### src/rtl/wr_ptr_handler.sv
// Write-side pointer logic for the asynchronous FIFO: binary/Gray write pointers
// and a registered full flag derived from the wclk-synchronized Gray read pointer.
module wr_ptr_handler #(
  parameter int PTR_WIDTH = 4
) (
  input  logic                 wclk,
  input  logic                 wrst_n,
  input  logic                 w_en,
  input  logic [PTR_WIDTH-1:0] gray_rptr,
  output logic [PTR_WIDTH-1:0] binary_wptr,
  output logic [PTR_WIDTH-1:0] gray_wptr,
  output logic                 full
);

  // Inverting the two MSBs of the read Gray pointer gives the write Gray value one full lap ahead.
  localparam logic [PTR_WIDTH-1:0] FULL_MASK = PTR_WIDTH'(3) << (PTR_WIDTH - 2);

  logic                 wr_accept;
  logic [PTR_WIDTH-1:0] bin_next;
  logic [PTR_WIDTH-1:0] gray_next;
  logic                 full_next;

  always_comb begin
    wr_accept = w_en & ~full;
    bin_next  = binary_wptr + PTR_WIDTH'(wr_accept);
    gray_next = bin_next ^ (bin_next >> 1);
    full_next = (gray_next == (gray_rptr ^ FULL_MASK));
  end

  always_ff @(posedge wclk or negedge wrst_n) begin
    if (!wrst_n) begin
      binary_wptr <= '0;
      gray_wptr   <= '0;
      full        <= 1'b0;
    end else begin
      binary_wptr <= bin_next;
      gray_wptr   <= gray_next;
      full        <= full_next;
    end
  end

endmodule

### config.mk
export PLATFORM = asap7
export DESIGN_NAME = wr_ptr_handler
export DESIGN_NICKNAME = d
export VERILOG_FILES = /design/src/rtl/wr_ptr_handler.sv
export SDC_FILE = /design/constraint.sdc
export NUM_CORES = 1
export LEC_CHECK = 0
export ABC_AREA = 1
export ABC_CLOCK_PERIOD_IN_PS = 310
export BUFFER_PORTS_ARGS = -buffer_cell BUFx2_ASAP7_75t_R
export CAP_MARGIN = 20
export CORE_MARGIN = 1.5
export CORE_UTILIZATION = 53
export CORNER = TC
export DETAILED_ROUTE_END_ITERATION = 8
export PLACE_DENSITY = 0.78
export REMOVE_ABC_BUFFERS = 1
export SLEW_MARGIN = 20
export SYNTH_ARGS = -nofsm -noshare
export SYNTH_HDL_FRONTEND = slang
export SYNTH_SLANG_ARGS = --single-unit
export TNS_END_PERCENT = 30
### constraint.sdc
# times in ps, capacitances in fF
create_clock -name wclk -period 310 [get_ports wclk]
set_input_delay 31 -clock wclk [delete_from_list [all_inputs] [get_ports wclk]]
set_output_delay 31 -clock wclk [all_outputs]
set_load 1 [all_outputs]
Word-level counts from Yosys, hierarchy flattened:

Index checks and enable logic that the tools add are counted.
Widths: inputs -> output; s select.

* register bits: 9
* memories: 0
* output and inout port bits: 9
* ROM bits: 0
* logic and storage cells: 9
* bits in writable memories: 0
* input bits: 7
* bits in latches: 0

* reduce and logical (&&, ||, !) cells: 0
* shift-type cells: 0
* $lt $le $gt $ge: 0
* bitwise operators: 4
* div/mod/pow operators: 0
* equality and inequality tests: 1
* $mul: 0
* mux-type cells: 0
* add/subtract/negate cells: 1

Operators with widths (count)
* $add 4x1->4: 1
* $eq 4x4->1: 1
* $xor 4x3->4: 1
* $not 2->2: 1
* $and 1x1->1: 1
* $not 1->1: 1

Logic depth before layout (Yosys ltp):

Gate-level depths: netlist of the first run.

* word-level depth: 5
* gate-level depth with buffers: 8
* gate-level depth less buffers: 7

Least setup slack after synthesis of the first run:

Ideal clock, no wire load.

* kind: register -> register
* start point: register full
* end point: register full
* clock period less this slack: 245.4 ps
* buffers on the path: 0
* stages on the path, launching flop included: 8
* required time: 289.4 ps
* arrival: 224.7 ps
* path slack: 64.6 ps
* setup time: 20.6 ps
* path through: DFFASRHQNx1 -> NAND2x2 -> NOR2x1 -> NAND2x1 -> AOI21x1 -> OAI21x1 -> NAND3x1 -> NOR2x1

* word-level cells in the longest chain between the ends: 5

RTL lines
* from (decl): RTL line 12 `output logic full`
* from (signal assigned): RTL line 38 `full <= full_next;`
* $not 1->1: RTL line 24 `wr_accept = w_en & ~full;`
* $and 1x1->1: RTL line 24
* $add 4x1->4: RTL line 25 `bin_next = binary_wptr + PTR_WIDTH'(wr_accept);`
* $xor 4x3->4: RTL line 26 `gray_next = bin_next ^ (bin_next >> 1);`
* $eq 4x4->1: RTL line 27 `full_next = (gray_next == (gray_rptr ^ FULL_MASK));`
* via full_next: RTL line 21 `logic full_next;`

The timed path passes the listed nets, and every way through them passes these cells.

Final worst setup path of the first run:

Same ends and word-level chain as after synthesis.

==> out/summary.txt, run 1 <==
Fin. Hold Viols = 0
area added between synthesis and finish = 24.6%
Worst VDD drop = 5.72 mV
Final Skew = 2.44 ps
Via Count = 663
syn avg cell area = 0.131 um^2
I/O pins = 16
Mapped Cells = 72
worst r2r src = full
DRC viols = 0
Final setup viols = 0
CTS H-Tree Depth = 1
nets@finish = 105
worst endpoint required time = 333 ps
pwr/cell area = 22400 nW/um^2
LEAKAGE = 6.83 nW
initial core utilization = 55.9%
Worst-Skew Late Latency = 38 ps
yosys warns = 1
Synth cell types = 19
PortBufs = 15
fin area = 11.7 um^2
period utilization = 83.9%
Synth Cell Area = 9.42 um^2
register area = 3.03 um^2
Compound-Gate Fraction of Synth Area = 23.4%
crit path max fanout = 4
top layer in use = M5
Slew @ Worst Pin = 81.5 ps
Clock Tree Buf Depth = 2
post-layout min period = 260 ps
register area share after synthesis = 32.2%
Simple-Gate Fraction of Synth Area = 30.7%
via density per instance = 5.26
RSZ-0062 raised after global routing = no
Clk pin slew, worst setup/hold paths = 17 ps
WL M3 = 79 um
Fillers = 105
largest net degree at the start of global routing = 10
Core Area = 16.8 um^2
Final ANT Viol Nets = 0
global route overflow = 0
final wirelength = 170 um
Final GP Congestion = 0.486
outcome = complete, no violations
CTS buffer count = 3
Arr. time, crit path = 283 ps
Critical Path Sink Type = flop
n_diodes = 0
WL per Instance = 1.35 um
Root Buffer = BUFx2
DP Wirelength = 143 um
main combinational cell family by area after synthesis = simple AND/OR/NAND/NOR gates
CTS tree = built
# clock sinks = 8
setup TNS = 0 ps
FMAX = 3.84 GHz
setup slack, reg-to-reg = 50 ps
CP Launch Type = flop
Post-CTS Setup Bufs = 0
first-pass GRT wire length = 277 um
Placed Area = 11.4 um^2
worst r2r path cells = 7
Die X = 7.22 um
area of the multi-input gates = 5.25 um^2
share of layout cells above drive strength 1 = 31.3%
M2 WL = 62 um
num rows = 15
Rel. slew slack = 74.5%
worst hold path class = input port to async pin
drt first-iter violations = 9
die height = 7.22 um
M4 wire length = 20 um
TritonRoute pass-1 iters = 2
overall routing resource usage = 4.30%
xor/xnor share of the synthesized area = 1.70%
die area = 52.1 um^2
Reg-to-Reg End = full
Pins Over Slew Limit = 0
number of global-route vias before repair = 646
kind of critical path = flop to flop
Max Cap Viol = 0
#FFs+latches synth = 8
adder-cell area share of the yosys netlist = 0%
[routing by layer]
metal | vias to the layer above | global-route usage [%]
M1 | 263 | -
M4 | 7 | 1.80
M3 | 38 | 8.46
M5 | 0 | 2.08
M6 | 0 | 0
M7 | - | 0
M2 | 355 | 8.68
[layout make-up]
| cell class | instances | area share (%) |
|---|---|---|
| multi-input combinational | 46 | 44.7 |
| inverter | 13 | 5.71 |
| tie | 8 | 2.98 |
| timing repair buffer | 18 | 11.4 |
| sequential | 8 | 25.8 |
| clock buffer | 3 | 1.86 |
| tap | 30 | 7.45 |
[state kept, by name (all words and copies together), names as in the netlist]
register / cells
binary_wptr: 4
full: 1
gray_wptr: 3
[power breakdown]
part,internal [mW],leakage (nW),switching [mW]
registers,0.0537,1.42,0.0220
logic,0.0652,5.20,0.101
clock network,0.00992,0.205,0.0107
[Yosys cell counts]
cell type,number,area (um^2)
INVx1,9,0.394
NAND2x1,7,0.612
NOR3x1,2,0.321
XOR2x2,1,0.160
TIEHIx1,1,0.0437
NAND2x2,1,0.146
DFFASRHQNx1,8,3.03
BUFx4f,3,0.350
AND3x1,2,0.175
INVx5,1,0.102
OA21x2,1,0.102
INVx2,3,0.175
BUFx2,1,0.0729
AOI21x1,8,0.933
NAND3x1,2,0.321
OAI21x1,10,1.17
NAND3x2,1,0.292
NOR2x1,10,0.875
NOR2x2,1,0.146
[repair_timing]
action | in CTS | in global routing
hold buffers | 1 | 0
endpoints found under the hold margin | 8 | 0
resized for setup | 0 | 0
[through the flow]
step	power, mW	std cells	hold WS (ps)	utilization (%)	setup WS (ps)
after global placement	0.242	122	32.2	68.0	55.6
final	0.262	126	3.88	69.7	49.8
after detailed placement	0.244	122	32.0	68.0	49.6
after global routing	0.274	126	4.09	69.7	41.6
after CTS	0.264	126	4.28	69.7	49.8
after floorplan	0.203	75	9.84	-	60.9
[critical path: stages (launching register included)]
cell	delay, ps
DFFASRHQNx1	82
NAND2x2	32
NOR2x1	29
NAND2x1	34
AOI21x1	20
OAI21x1	21
NAND3x1	14
NOR2x1	12
[cell usage in the layout, fill, tap and decap left out]
cell type and count:
NAND3x2 1, AND3x1 2, NOR3x1 2, OA21x2 1, AOI21x1 8, INVx1 9
INVx5 1, BUFx2 19, OAI21x1 10, NAND3x1 2, XOR2x2 1, NAND2x1 7
INVx2 3, NAND2x2 1, NOR2x2 1, DFFASRHQNx1 8, NOR2x1 10, BUFx3 2
TIEHIx1 8
[logic make-up (layout without fill, tap and decap cells)]
logic type,Yosys count,after routing
xor+xnor,1,1
simple gates,26,26
buf+inv,17,34
other cells,1,8
compound gates,19,19
flops,8,8
[how the worst max path moves through the flow]
stage | startpoint | end | slack (ps) | depth (start not counted)
floorplan | full | full | 61 | 7
global placement | full | full | 56 | 7
detailed placement | full | full | 50 | 7
CTS | full | full | 50 | 7
global route | full | full | 42 | 7
finish | full | full | 50 | 7
Power figures use the tool's default switching activity.
==> run 2: changes to the inputs <==
- ABC_AREA: 1 -> 0
- ABC_CLOCK_PERIOD_IN_PS: 310 -> 237
- CORE_AREA: not set -> 1.5 1.5 5.6 5.8
- CORE_MARGIN: 1.5 -> not set
- CORE_UTILIZATION: 53 -> not set
- DIE_AREA: not set -> 0 0 7.1 7.3
- PLACE_DENSITY: 0.78 -> 0.7
- clock period: 310 -> 237 ps (I/O delays scaled with it)
==> out/summary.txt, run 2 <==
Synth cell types = 21 (was 19)
Clk pin slew, worst setup/hold paths = 15 ps (was 17 ps)
register area share after synthesis = 43.6% (was 32.2%)
crit path to = full (unchanged)
CP cell instances = OR4x1, XNOR2x2, XOR2x1, AND4x2 (was NAND2x2, NOR2x1, NAND2x1, AOI21x1, OAI21x1, NAND3x1, NOR2x1)
largest net degree at the start of global routing = 9 (was 10)
Final setup viols = 0 (unchanged)
I/O pins = 16 (unchanged)
worst endpoint required time = 258 ps (was 333 ps)
Pins Over Slew Limit = 0 (unchanged)
drt first-iter violations = 13 (was 9)
WL per Instance = 1.12 um (was 1.35 um)
top flop regs = binary_wptr x4, gray_wptr x3, full x1 (unchanged)
nets@finish = 82 (was 105)
Clock Tree Buf Depth = 2 (unchanged)
global route overflow = 0 (unchanged)
most common cell after layout, fill and taps aside = BUFx2 (unchanged)
Area contributors post-synth = DFFASRHQNx1 (44%), XNOR2x2 (18%), INVx1 (5.0%) (was DFFASRHQNx1 (32%), OAI21x1 (12%), AOI21x1 (9.9%))
Max Cap Viol = 0 (unchanged)
post-synth top area share = 43.6% (was 32.2%)
# clock sinks = 8 (unchanged)
Arr. time, crit path = 252 ps (was 283 ps)
via density per instance = 4.35 (was 5.26)
Setup crit start = binary_wptr[0] (was full)
num rows = 15 (unchanged)
LEAKAGE = 5.67 nW (was 6.83 nW)
WL M3 = 50 um (was 79 um)
CTS tree = built (unchanged)
slowest cell delay on critical path = 79 ps (was 82 ps)
Die X = 7.10 um (was 7.22 um)
RSZ-0062 raised after global routing = yes (was no)
Design Power = 0.285 mW (was 0.262 mW)
Root Buffer = BUFx2 (unchanged)
final core occ = 57.7% (was 69.7%)
Final ANT Viol Nets = 0 (unchanged)
worst r2r src = binary_wptr[0] (was full)
crit path max fanout = 6 (was 4)
Synth area leader = DFFASRHQNx1 (unchanged)
initial core utilization = 42.4% (was 55.9%)
die height = 7.30 um (was 7.22 um)
Fin. Hold Viols = 0 (unchanged)
pwr/cell area = 30100 nW/um^2 (was 22400 nW/um^2)
CTS H-Tree Depth = 1 (unchanged)
Core Area = 16.4 um^2 (was 16.8 um^2)
DRC viols = 0 (unchanged)
Mapped Cells = 47 (was 72)
Rel. slew slack = 82.0% (was 74.5%)
main flop type after synthesis = DFFASRHQNx1 (unchanged)
Synth top cells by count = DFFASRHQNx1 (8), INVx1 (8), XNOR2x2 (8) (was NOR2x1 (10), OAI21x1 (10), INVx1 (9))
number of global-route vias before repair = 472 (was 646)
worst r2r path cells = 4 (was 7)
outcome = complete, no violations (unchanged)
yosys warns = 1 (unchanged)
worst hold path class = input port to async pin (unchanged)
Via Count = 448 (was 663)
Final Skew = 2.07 ps (was 2.44 ps)
Biggest register = binary_wptr (unchanged)
die area = 51.8 um^2 (was 52.1 um^2)
syn avg cell area = 0.148 um^2 (was 0.131 um^2)
Worst VDD drop = 6.60 mV (was 5.72 mV)
adder-cell area share of the yosys netlist = 0% (unchanged)
area added between synthesis and finish = 36.1% (was 24.6%)
xor/xnor share of the synthesized area = 21.0% (was 1.70%)
Slew @ Worst Pin = 57.5 ps (was 81.5 ps)
CP Launch Type = flop (unchanged)
n_diodes = 0 (unchanged)
DP Wirelength = 99.5 um (was 143 um)
CTS buffer count = 3 (unchanged)
fin area = 9.46 um^2 (was 11.7 um^2)
M4 wire length = 13 um (was 20 um)
Placed Area = 9.10 um^2 (was 11.4 um^2)
Compound-Gate Fraction of Synth Area = 5.45% (was 23.4%)
overall routing resource usage = 3.11% (was 4.30%)
setup slack, reg-to-reg = 5 ps (was 50 ps)
kind of critical path = flop to flop (unchanged)
Reg-to-Reg End = full (unchanged)
FMAX = 4.32 GHz (was 3.84 GHz)
slowest library cell on the worst path = DFFASRHQNx1 (unchanged)
Synth Cell Area = 6.96 um^2 (was 9.42 um^2)
final wirelength = 115 um (was 170 um)
Layout Cells excl Fill = 103 (was 126)
dpl cells = 98 (was 122)
Worst-Skew Late Latency = 37 ps (was 38 ps)
#FFs+latches synth = 8 (unchanged)
Largest register FFs = 4 (unchanged)
first-pass GRT wire length = 192 um (was 277 um)
M2 WL = 39 um (was 62 um)
FFs w/ async S/R, synth = 100% (unchanged)
share of layout cells above drive strength 1 = 50.7% (was 31.3%)
Simple-Gate Fraction of Synth Area = 18.0% (was 30.7%)
Final GP Congestion = 0.463 (was 0.486)
Critical Path Sink Type = flop (unchanged)
main combinational cell family by area after synthesis = XOR/XNOR gates (was simple AND/OR/NAND/NOR gates)
most frequent cells in the layout = BUFx2 (20), INVx1 (8), XNOR2x2 (8), DFFASRHQNx1 (8), TIEHIx1 (8) (was BUFx2 (19), NOR2x1 (10), OAI21x1 (10), INVx1 (9))
CTS resizes = 0 (unchanged)
period utilization = 97.7% (was 83.9%)
PortBufs = 15 (unchanged)
post-layout min period = 232 ps (was 260 ps)
TritonRoute pass-1 iters = 2 (unchanged)
[run 2: cell count changes after synthesis, sizes merged, moves of 3 or more]
| cell | previous run | this run |
|---|---|---|
| AOI21 | 8 | 0 |
| NAND3 | 3 | 0 |
| XNOR2 | 0 | 8 |
| NOR2 | 11 | 2 |
| OAI21 | 10 | 2 |
| NAND2 | 8 | 2 |
| INV | 13 | 10 |
[run 2: power breakdown]
part	internal, mW	leakage (nW)	switching (mW)	total, mW
sequential	0.0731	1.41	0.0172	0.0903
clock	0.0129	0.205	0.0129	0.0258
combinational	0.0972	4.05	0.0716	0.169
total	0.183	5.67	0.102	0.285
[run 2: area by class of cell]
class                   count  area [um^2]
tie cells                   8        0.350
flip-flops and latches      8         3.03
repair buffers             19         1.41
well taps                  30        0.875
multi-input cells          25         3.09
fillers                   110         6.94
inverters                  10        0.481
clock buffers               3        0.219
[run 2: cells by family (layout without fill, tap and decap cells)]
logic type | Yosys count | in the layout
AO/OA/AOI/OAI | 3 | 3
XOR/XNOR | 9 | 9
buffers and inverters | 13 | 32
flip-flops | 8 | 8
other | 1 | 8
AND/OR/NAND/NOR | 13 | 13
[run 2: metrics by stage]
step	worst slack, ps	TNS [ps]	hold WS [ps]
after floorplan	1.73	0	2.54
after global placement	7.15	0	23.8
after detailed placement	3.56	0	24.4
after CTS	3.93	0	13.0
after global routing	-0.271	-0.271	12.0
final	5.47	0	13.1
[run 2: timing repair]
item	CTS	global route
setup buffers	0	0
setup endpoints to repair	0	1
hold buffers	2	0
hold endpoints to repair	8	0
[run 2: how the worst min path moves through the flow]
stage	slack, ps	to	from	cells past startpoint
finish	13	binary_wptr[3]	wrst_n	3
global route	12	full	gray_rptr[3]	3
CTS	13	gray_wptr[0]	wrst_n	3
detailed placement	24	gray_wptr[0]	wrst_n	1
global placement	24	gray_wptr[0]	wrst_n	1
floorplan	3	binary_wptr[0]	wrst_n	0
[run 2: metal layers]
metal	GRT usage, %	share of wire (%)	vias to the layer above
M2	5.73	34	230
M6	0	0	0
M4	1.05	11	9
M1	-	-	183
M3	5.42	43	26
M5	3.31	10	0
M7	0	0	-
[run 2: critical path: cells and delay by family, from the launching register on]
family | cells | cell delay [ps]
xor gates and xnor gates | 2 | 55
and+or+nand+nor | 2 | 81
DFF | 1 | 79
==> run 3: changes to the inputs <==
- GPL_TIMING_DRIVEN: not set -> 0
==> out/summary.txt, run 3 (synthesis results as in run 2) <==
Biggest register = binary_wptr (unchanged)
setup TNS = 0 ps (unchanged)
worst r2r path cells = 5 (was 4)
via density per instance = 4.12 (was 4.35)
crit path max fanout = 5 (was 6)
die area = 51.8 um^2 (unchanged)
Core Area = 16.4 um^2 (unchanged)
DP Wirelength = 94.4 um (was 99.5 um)
most common cell after layout, fill and taps aside = BUFx2 (unchanged)
LEAKAGE = 5.77 nW (was 5.67 nW)
Critical Path Sink Type = flop (unchanged)
Die X = 7.10 um (unchanged)
M2 WL = 48 um (was 39 um)
Via Count = 428 (was 448)
PortBufs = 15 (unchanged)
Pins Over Slew Limit = 0 (unchanged)
top flop regs = binary_wptr x4, gray_wptr x3, full x1 (unchanged)
worst endpoint required time = 258 ps (about the same)
Layout Cells excl Fill = 104 (was 103)
first-pass GRT wire length = 185 um (was 192 um)
CP Launch Type = flop (unchanged)
CTS tree = built (unchanged)
final wirelength = 110 um (was 115 um)
worst hold path class = input port to async pin (unchanged)
nets@finish = 83 (was 82)
Root Buffer = BUFx2 (unchanged)
FMAX = 4.34 GHz (was 4.32 GHz)
DRC viols = 0 (unchanged)
WL per Instance = 1.06 um (was 1.12 um)
Worst VDD drop = 6.53 mV (was 6.60 mV)
WL M3 = 43 um (was 50 um)
largest net degree at the start of global routing = 9 (unchanged)
I/O pins = 16 (unchanged)
worst r2r src = full (was binary_wptr[0])
Worst-Skew Late Latency = 37 ps (about the same)
final core occ = 58.2% (was 57.7%)
CTS buffer count = 3 (unchanged)
Fillers = 96 (was 110)
post-layout min period = 231 ps (was 232 ps)
M4 wire length = 6 um (was 13 um)
outcome = complete, no violations (unchanged)
CTS resizes = 0 (unchanged)
Largest register FFs = 4 (unchanged)
CTS H-Tree Depth = 1 (unchanged)
period utilization = 97.3% (was 97.7%)
share of layout cells above drive strength 1 = 51.4% (was 50.7%)
global route overflow = 0 (unchanged)
Final ANT Viol Nets = 0 (unchanged)
num rows = 15 (unchanged)
Reg-to-Reg End = full (unchanged)
Rel. slew slack = 81.9% (was 82.0%)
drt first-iter violations = 3 (was 13)
Clk pin slew, worst setup/hold paths = 15 ps (about the same)
Final Skew = 1.94 ps (was 2.07 ps)
n_diodes = 0 (unchanged)
fin area = 9.55 um^2 (was 9.46 um^2)
Placed Area = 8.92 um^2 (was 9.10 um^2)
pwr/cell area = 30200 nW/um^2 (was 30100 nW/um^2)
die height = 7.30 um (unchanged)
# clock sinks = 8 (unchanged)
Clock Tree Buf Depth = 2 (unchanged)
initial core utilization = 42.4% (unchanged)
dpl cells = 96 (was 98)
most frequent cells in the layout = BUFx2 (20), INVx1 (8), XNOR2x2 (8), DFFASRHQNx1 (8), TIEHIx1 (8) (unchanged)
kind of critical path = flop to flop (unchanged)
RSZ-0062 raised after global routing = no (was yes)
Design Power = 0.288 mW (was 0.285 mW)
Max Cap Viol = 0 (unchanged)
setup slack, reg-to-reg = 6 ps (was 5 ps)
TritonRoute pass-1 iters = 2 (unchanged)
Final setup viols = 0 (unchanged)
overall routing resource usage = 3.02% (was 3.11%)
area added between synthesis and finish = 37.3% (was 36.1%)
Fin. Hold Viols = 0 (unchanged)
Final GP Congestion = 0.460 (was 0.463)
Slew @ Worst Pin = 58.0 ps (was 57.5 ps)
Arr. time, crit path = 251 ps (was 252 ps)
number of global-route vias before repair = 448 (was 472)
## run 3: layer usage
metal	GRT usage (%)	up-vias	share of wire, %
M1	-	186	-
M2	5.81	214	44
M3	4.85	19	39
M4	1.22	9	5.5
M5	3.31	0	10
M6	0	0	0
M7	0	-	0
## run 3: worst max path at each step
stage / depth (start not counted) / end / from
4_1_cts: 5 / full / full
2_1_floorplan: 4 / full / binary_wptr[1]
5_1_grt: 5 / full / full
3_5_place_dp: 4 / full / binary_wptr[1]
3_3_place_gp: 4 / full / binary_wptr[1]
6_report: 5 / full / full
## run 3: what timing repair did
action / CTS / global route
hold endpoints to repair: 8 / 0
setup endpoints to repair: 1 / 0
hold buffers: 2 / 0
setup buffers: 3 / 0
## run 3: layout make-up
cell class                      instances  area, um^2  area share (%)
Clock buffer                            3       0.219            2.29
Inverter                               10       0.481            5.04
Multi-Input combinational cell         25        3.09            32.4
Sequential cell                         8        3.03            31.8
Tap cell                               30       0.875            9.16
Tie cell                                8       0.350            3.66
Timing Repair Buffer                   20        1.50            15.7
## run 3: power breakdown
group	total, mW	switching, mW	internal [mW]
combinational	0.171	0.0700	0.101
clock	0.0257	0.0128	0.0129
sequential	0.0920	0.0189	0.0731
## run 3: through the flow
stage | setup WS, ps | hold slack, ps
after floorplan | 1.73 | 2.54
after global placement | -5.12 | 23.7
after detailed placement | -4.79 | 24.0
after CTS | 5.26 | 13.0
after global routing | 1.21 | 11.1
final | 6.48 | 12.8
## run 3: worst max-delay path: stages, from the launching register on
cell and delay [ps]:
DFFASRHQNx1 67, NAND2x2 18, OR4x1 41, XNOR2x2 33, XOR2x1 21, AND4x2 35
